`config.mk`:
```
export PLATFORM = ihp-sg13g2
export DESIGN_NAME = cory_int2
export DESIGN_NICKNAME = d
export VERILOG_FILES = /design/src/rtl/cory_int2_pkg.sv /design/src/rtl/cory_queue.sv /design/src/rtl/cory_int2.sv
export SDC_FILE = /design/constraint.sdc
export NUM_CORES = 1
export LEC_CHECK = 0
export ABC_AREA = 1
export BUFFER_PORTS_ARGS = -buffer_cell sg13g2_buf_2
export CORE_MARGIN = 22
export CORE_UTILIZATION = 40
export CTS_BUF_LIST = sg13g2_buf_8
export CTS_CLUSTER_SIZE = 8
export DETAILED_ROUTE_END_ITERATION = 10
export GPL_TIMING_DRIVEN = 1
export SLEW_MARGIN = 20
export SYNTH_ARGS = -nofsm -noshare
export SYNTH_HDL_FRONTEND = slang
export SYNTH_SLANG_ARGS = --single-unit
```
`constraint.sdc`:
```
create_clock -name clk -period 1.69 [get_ports clk]
set_input_delay 0.169 -clock clk [delete_from_list [all_inputs] [get_ports clk]]
set_output_delay 0.169 -clock clk [all_outputs]
set_load 0.05 [all_outputs]
```
`src/rtl/cory_int2_pkg.sv`:
```
// Shared types for the interpolate-by-2 stage.
// Phase/full control is encoded as a three-state FSM.
package cory_int2_pkg;

    typedef enum logic [1:0] {
        ST_EMPTY = 2'd0,
        ST_MID   = 2'd1,
        ST_SAMP  = 2'd2
    } int2_state_t;

endpackage

```
`src/rtl/cory_queue.sv`:
```
// Valid/ready output queue of depth D and width W.
// D = 0 degenerates to a combinational pass-through.
module cory_queue #(
    parameter int W = 9,
    parameter int D = 0
) (
    input  logic         clk,
    input  logic         reset_n,
    input  logic         i_v,
    input  logic [W-1:0] i_d,
    output logic         o_r,
    output logic         o_v,
    output logic [W-1:0] o_d,
    input  logic         i_r
);

    generate
        if (D == 0) begin : g_pass
            logic unused_clk;

            assign o_v        = i_v;
            assign o_d        = i_d;
            assign o_r        = i_r;
            assign unused_clk = clk ^ reset_n;
        end else begin : g_fifo
            localparam int PW = (D > 1) ? $clog2(D) : 1;
            localparam int CW = $clog2(D + 1);
            localparam logic [PW-1:0] LAST = PW'(D - 1);
            localparam logic [CW-1:0] FULL = CW'(D);

            logic [W-1:0]  mem [D];
            logic [PW-1:0] wr_ptr;
            logic [PW-1:0] rd_ptr;
            logic [CW-1:0] count;
            logic          push;
            logic          pop;

            // No push while full, even if the head drains this cycle.
            assign o_r  = (count != FULL);
            assign o_v  = (count != '0);
            assign o_d  = mem[rd_ptr];
            assign push = i_v & o_r;
            assign pop  = o_v & i_r;

            always_ff @(posedge clk or negedge reset_n) begin
                if (!reset_n) begin
                    wr_ptr <= '0;
                    rd_ptr <= '0;
                    count  <= '0;
                    for (int k = 0; k < D; k++) begin
                        mem[k] <= '0;
                    end
                end else begin
                    if (push) begin
                        mem[wr_ptr] <= i_d;
                        wr_ptr      <= (wr_ptr == LAST) ? '0 : wr_ptr + PW'(1);
                    end
                    if (pop) begin
                        rd_ptr <= (rd_ptr == LAST) ? '0 : rd_ptr + PW'(1);
                    end
                    if (push && !pop) begin
                        count <= count + CW'(1);
                    end else if (!push && pop) begin
                        count <= count - CW'(1);
                    end
                end
            end
        end
    endgenerate

endmodule

```
`src/rtl/cory_int2.sv`:
```
// Interpolate-by-2: each input yields a rounded midpoint with the previous
// sample followed by the sample itself; output optionally queued.
module cory_int2
    import cory_int2_pkg::*;
#(
    parameter int N = 8,
    parameter int Q = 0
) (
    input  logic         clk,
    input  logic         reset_n,
    input  logic         i_a_v,
    input  logic [N-1:0] i_a_d,
    input  logic         i_a_first,
    output logic         o_a_r,
    output logic         o_z_v,
    output logic [N-1:0] o_z_d,
    output logic         o_z_first,
    input  logic         i_z_r
);

    localparam int SW = N + 1;
    localparam int QW = N + 1;

    int2_state_t   state;
    int2_state_t   state_next;
    logic [N-1:0]  cur;
    logic [N-1:0]  prev;
    logic          seg1;
    logic [SW-1:0] sum;
    logic [N-1:0]  mean;
    logic          int_v;
    logic          int_r;
    logic [N-1:0]  int_d;
    logic          int_first;
    logic          in_acc;
    logic          out_acc;
    logic [QW-1:0] z_word;

    // Loading while SAMP drains keeps the output stream bubble-free.
    assign o_a_r   = (state == ST_EMPTY) | ((state == ST_SAMP) & int_r);
    assign in_acc  = i_a_v & o_a_r;
    assign out_acc = int_v & int_r;

    assign sum       = {1'b0, prev} + {1'b0, cur} + SW'(1);
    assign mean      = sum[N:1];
    assign int_v     = (state != ST_EMPTY);
    assign int_d     = (state == ST_SAMP) ? cur : mean;
    assign int_first = (state == ST_MID) & seg1;

    always_ff @(posedge clk or negedge reset_n) begin
        if (!reset_n) begin
            state <= ST_EMPTY;
        end else begin
            state <= state_next;
        end
    end

    always_comb begin
        state_next = state;
        unique case (state)
            ST_EMPTY: if (in_acc) state_next = ST_MID;
            ST_MID:   if (out_acc) state_next = ST_SAMP;
            ST_SAMP: begin
                if (in_acc) begin
                    state_next = ST_MID;
                end else if (out_acc) begin
                    state_next = ST_EMPTY;
                end
            end
            default: state_next = ST_EMPTY;
        endcase
    end

    // A segment start aliases prev to the new sample so its midpoint is itself.
    always_ff @(posedge clk or negedge reset_n) begin
        if (!reset_n) begin
            cur  <= '0;
            prev <= '0;
            seg1 <= 1'b0;
        end else if (in_acc) begin
            cur  <= i_a_d;
            prev <= i_a_first ? i_a_d : cur;
            seg1 <= i_a_first;
        end
    end

    cory_queue #(
        .W (QW),
        .D (Q)
    ) u_queue (
        .clk     (clk),
        .reset_n (reset_n),
        .i_v     (int_v),
        .i_d     ({int_first, int_d}),
        .o_r     (int_r),
        .o_v     (o_z_v),
        .o_d     (z_word),
        .i_r     (i_z_r)
    );

    assign {o_z_first, o_z_d} = z_word;

endmodule

```
Yosys cells after proc, flatten, opt, wreduce, memory -nomap -nowiden
Cells that the tools add are included.

Output and inout bits: 11. Bits of input ports: 13. Register bits: 19. RAM bits: 0. Memory bits (read-only): 0. Memories: 0. Latch bits: 0.

Order comparisons: 0. Reductions and logical operators: 3. Add/subtract/negate cells: 2. Equality and inequality tests: 5. Divide/modulo/power cells: 0. Bitwise logic cells: 5. Multipliers: 0. Mux-type cells: 7. Shift-type cells: 0.

Operator list (count): $mux W8 (2); $add A8 B8 Y9 (1); $add A9 B1 Y9 const B (1); $mux W2 (4); $pmux W2 S3 (1); $and A1 B1 Y1 (4); $ne A2 B2 Y1 const B (2); $ne A3 B3 Y1 const B (1); $reduce_and A3 Y1 (1); $eq A2 B1 Y1 const B (1); $eq A2 B2 Y1 const B (1); $logic_not A2 Y1 (1); $reduce_bool A2 Y1 (1); $or A1 B1 Y1 (1).

Longest topological paths before layout
Word-level depth: 6. Gate-level depth with buffers: 12. Depth with buffers taken out: 12.

Modules after synthesis
From an unflattened synthesis, not the netlist that was laid out.

Cells, all modules: 159. Area, all modules: 2135.2 µm².

Modules (own cells, without submodules): cory_int2 (cells each 148, area each 2055.4 µm², instances 1); cory_queue (cells each 11, area each 79.8 µm², instances 1).

Worst setup path after synthesis
No wires, ideal clock.

Path kind: register to output. Start point: register cur[0]. End point: output port o_z_d[7]. Cell stages (with the launch flop): 11. Data arrival time: 1136 ps. Buffers on the path: 0. Required time: 1521 ps. Slack: 385 ps. Cell sequence: dfrbpq_1 -> nor2_2 -> o21ai_1 -> nand2_1 -> nand2_2 -> nand2_2 -> nand3_1 -> nand3_1 -> nand2_1 -> nand2_1 -> a22oi_1.

Word-level cells in the longest chain between the ends: 3.

Ends and longest elaborated chain: start, declared (RTL line cory_int2.sv:26) `logic [N-1:0] cur;`; start signal, assigned (RTL line cory_int2.sv:81) `cur <= i_a_d;`; $add A8 B8 Y9 (RTL line cory_int2.sv:44) `assign sum = {1'b0, prev} + {1'b0, cur} + SW'(1);`; $add A9 B1 Y9 (RTL line cory_int2.sv:44); $mux W8 (RTL line cory_int2.sv:47) `assign int_d = (state == ST_SAMP) ? cur : mean;`; end, declared (RTL line cory_int2.sv:16) `output logic [N-1:0] o_z_d,`.

No other way between the ends.

Final worst setup path
Start point: register cur[0]. End point: output port o_z_d[6].

The elaborated chain is that of the path after synthesis.

==> impl_results.md <==
* Status: finished clean
* WP data required at 1.52 ns
* CTS Root Cell: buf_8
* HP Start: i_z_r
* Routed WL per cell at 21.1 um
* Post-CTS Setup Inserts at 0
* Die height at 116 um
* Drt first pass iters at 4
* Sequential share of the synthesized area at 0.453
* R2r worst-path depth at 8
* Die area at 0.0134 sq mm
* Syn Area/Cell at 13.9 sq um
* Synth warn at 1
* Crit Path Class: register to output port
* Worst Tran Pin Value at 0.246 ns
* Static leakage at 0.163 uW
* Aggregate global routing overflow at 0
* Core box area at 0.00487 sq mm
* Global Route Usage Sum at 0.0421
* Arrival time at the worst endpoint at 1.31 ns
* Rows at 18
* H-tree Lvls at 2
* Top Ports at 24
* First-iteration detailed-routing DRC count at 52
* Tcrit/Tclk final at 0.878
* Routed via count at 1,031
* Reg2reg start: state[0]
* # setup viols final at 0
* Worst-case clock buffer depth at 2
* Fin util at 0.497
* Placed cell areas at 0.00230 sq mm
* Syn Inst Count at 148
* Final setup skew at 0.00136 ns
* Buffers on Ports at 23
* Clock Latency Late Sink at 0.14 ns
* Area growth syn-to-layout at 17.7%
* CTS tree: done
* Post-Layout Inst Area at 0.00242 sq mm
* Crit path capture type: output port
* Initial antenna violation count at 0
* Antenna cells at 0
* Worst Hold Class: input pin to register
* Final ANT Viol Nets at 0
* Synthesis-stage register bit count at 19
* CP endpoint: o_z_d[6]
* Setup TNS at 0 ns
* RePlAce Congestion at 0.486
* Hold buffers post-CTS at 0
* Reg clk slew, reported paths at 0.03 ns
* RSZ-0062 raised after global routing: no
* TritonCTS buffer count at 5
* CP startpoint: cur[0]
* Starting density of the core at 0.422
* Detailed-placement wirelength estimate at 3070 um
* Critical path fanouts, max at 4
* First-pass GRT wire length at 6200 um
* Flop-to-flop setup slack at 0.66 ns
* Slew Viols, Final at 0
* Pwr/cell area at 860 mW/mm^2
* Max VDD drop at 6.42 mV
* Crit start category: register
* Post-CTS Resized at 0
* Nets@finish at 196
* Largest net degree at the start of global routing at 9
* Max-fanout violation count at 0
* Routed vias/inst at 5.66
* Total Routed Length at 3850 um
* Cell depth of the worst hold path at 2
* Fin crit period at 1.48 ns
* Syn Nets at 161
* DRC violation count after routing at 0
* Slew headroom at 0.902
* Synth unique cells at 19
* Tap cell count at 0
* Maximum capacitance violations at 0
* Share of layout cells above drive strength 1 at 0.181
* Vias in the first global route at 1,054
* Worst R2R End: prev[0]
* Max Fclk at 674 MHz
* Final hold vios at 0
* Sink Count at 19
* Chip width at 116 um
* Mapped Area at 0.00206 sq mm
## cell usage after synthesis
cell      count  area [sq um]
nand2b_1      2          18.1
a22oi_1       9          97.6
a221oi_1      1          14.5
mux2_1        5          90.7
nor2_2        1          10.9
nand3_1       4          36.3
o21ai_1       8          72.6
nor2b_1       1          9.07
a21oi_1      15           136
nand3b_1      1          12.7
nand2_2       3          32.7
buf_4         1          14.5
nor2_1       12          87.1
nand2_1      35           254
buf_1         3          21.8
dfrbpq_1     19           931
inv_1        21           114
xnor2_1       3          43.5
xor2_1        4          58.1
## critical path: stages, from the launching register on
cell and delay (ns):
dfrbpq_1 0.21, nor2_2 0.07, o21ai_1 0.14, nand2_1 0.09, nand2_2 0.05, nand2_2 0.05, nand3_1 0.05, nand3_1 0.10
nand2_1 0.07, nand2_1 0.05, nand2_1 0.04, nand3_1 0.07, nand2_1 0.05, buf_2 0.14
## kinds of logic after synthesis
family / share of synthesized area
AO/OA/AOI/OAI: 0.156
AND/OR/NAND/NOR: 0.224
multiplexers: 0.0441
buffers and inverters: 0.0733
flip-flops: 0.453
XOR/XNOR: 0.0494
## power breakdown
part | switching, uW | total [uW] | internal (uW)
logic | 586 | 896 | 310
registers | 75.7 | 848 | 772
clock network | 117 | 336 | 219
total | 779 | 2080 | 1300
## final cells by class
class / instances / area, sq um
Clock inverter: 1 / 5.44
Inverter: 21 / 114
Multi-Input combinational cell: 104 / 974
Fill cell: 304 / 2450
Clock buffer: 5 / 118
Sequential cell: 19 / 931
Timing Repair Buffer: 32 / 276
## registers in the layout (all words and copies together) (netlist names)
signal  count
cur         8
prev        8
state       2
seg1        1
## routing by layer
layer	global-route usage	vias to the layer above	wire [um]
Metal1	-	566	-
Metal2	0.111	456	2230
Metal3	0.0637	9	1560
Metal4	0	0	63
Metal5	0	-	0
## metrics by stage
stage / worst slack, ns / instances / hold WS (ns) / total power (uW)
3_3_place_gp: 0.398 / 176 / 0.282 / 1750
5_1_grt: 0.0745 / 182 / 0.183 / 2210
3_5_place_dp: 0.364 / 176 / 0.284 / 1760
6_report: 0.206 / 182 / 0.189 / 2080
4_1_cts: 0.195 / 182 / 0.182 / 2110
2_1_floorplan: 0.385 / 148 / 0.241 / 1520
## worst min path at each step
| stage | to |
|---|---|
| finish | state[1] |
| global route | state[1] |
| CTS | state[1] |
| detailed placement | seg1 |
| global placement | seg1 |
| floorplan | state[1] |
## layout by cell type, fill, tap and decap left out
master	count
nand3b_1	1
buf_1	8
nand2_1	35
mux2_1	5
a21oi_1	15
o21ai_1	8
nand2_2	3
xnor2_1	3
buf_2	24
a22oi_1	9
nand2b_1	2
inv_1	22
nor2_2	1
a221oi_1	1
nor2b_1	1
buf_8	5
nor2_1	12
xor2_1	4
dfrbpq_1	19
nand3_1	4
No activity file was read; power rests on OpenSTA's default activity.
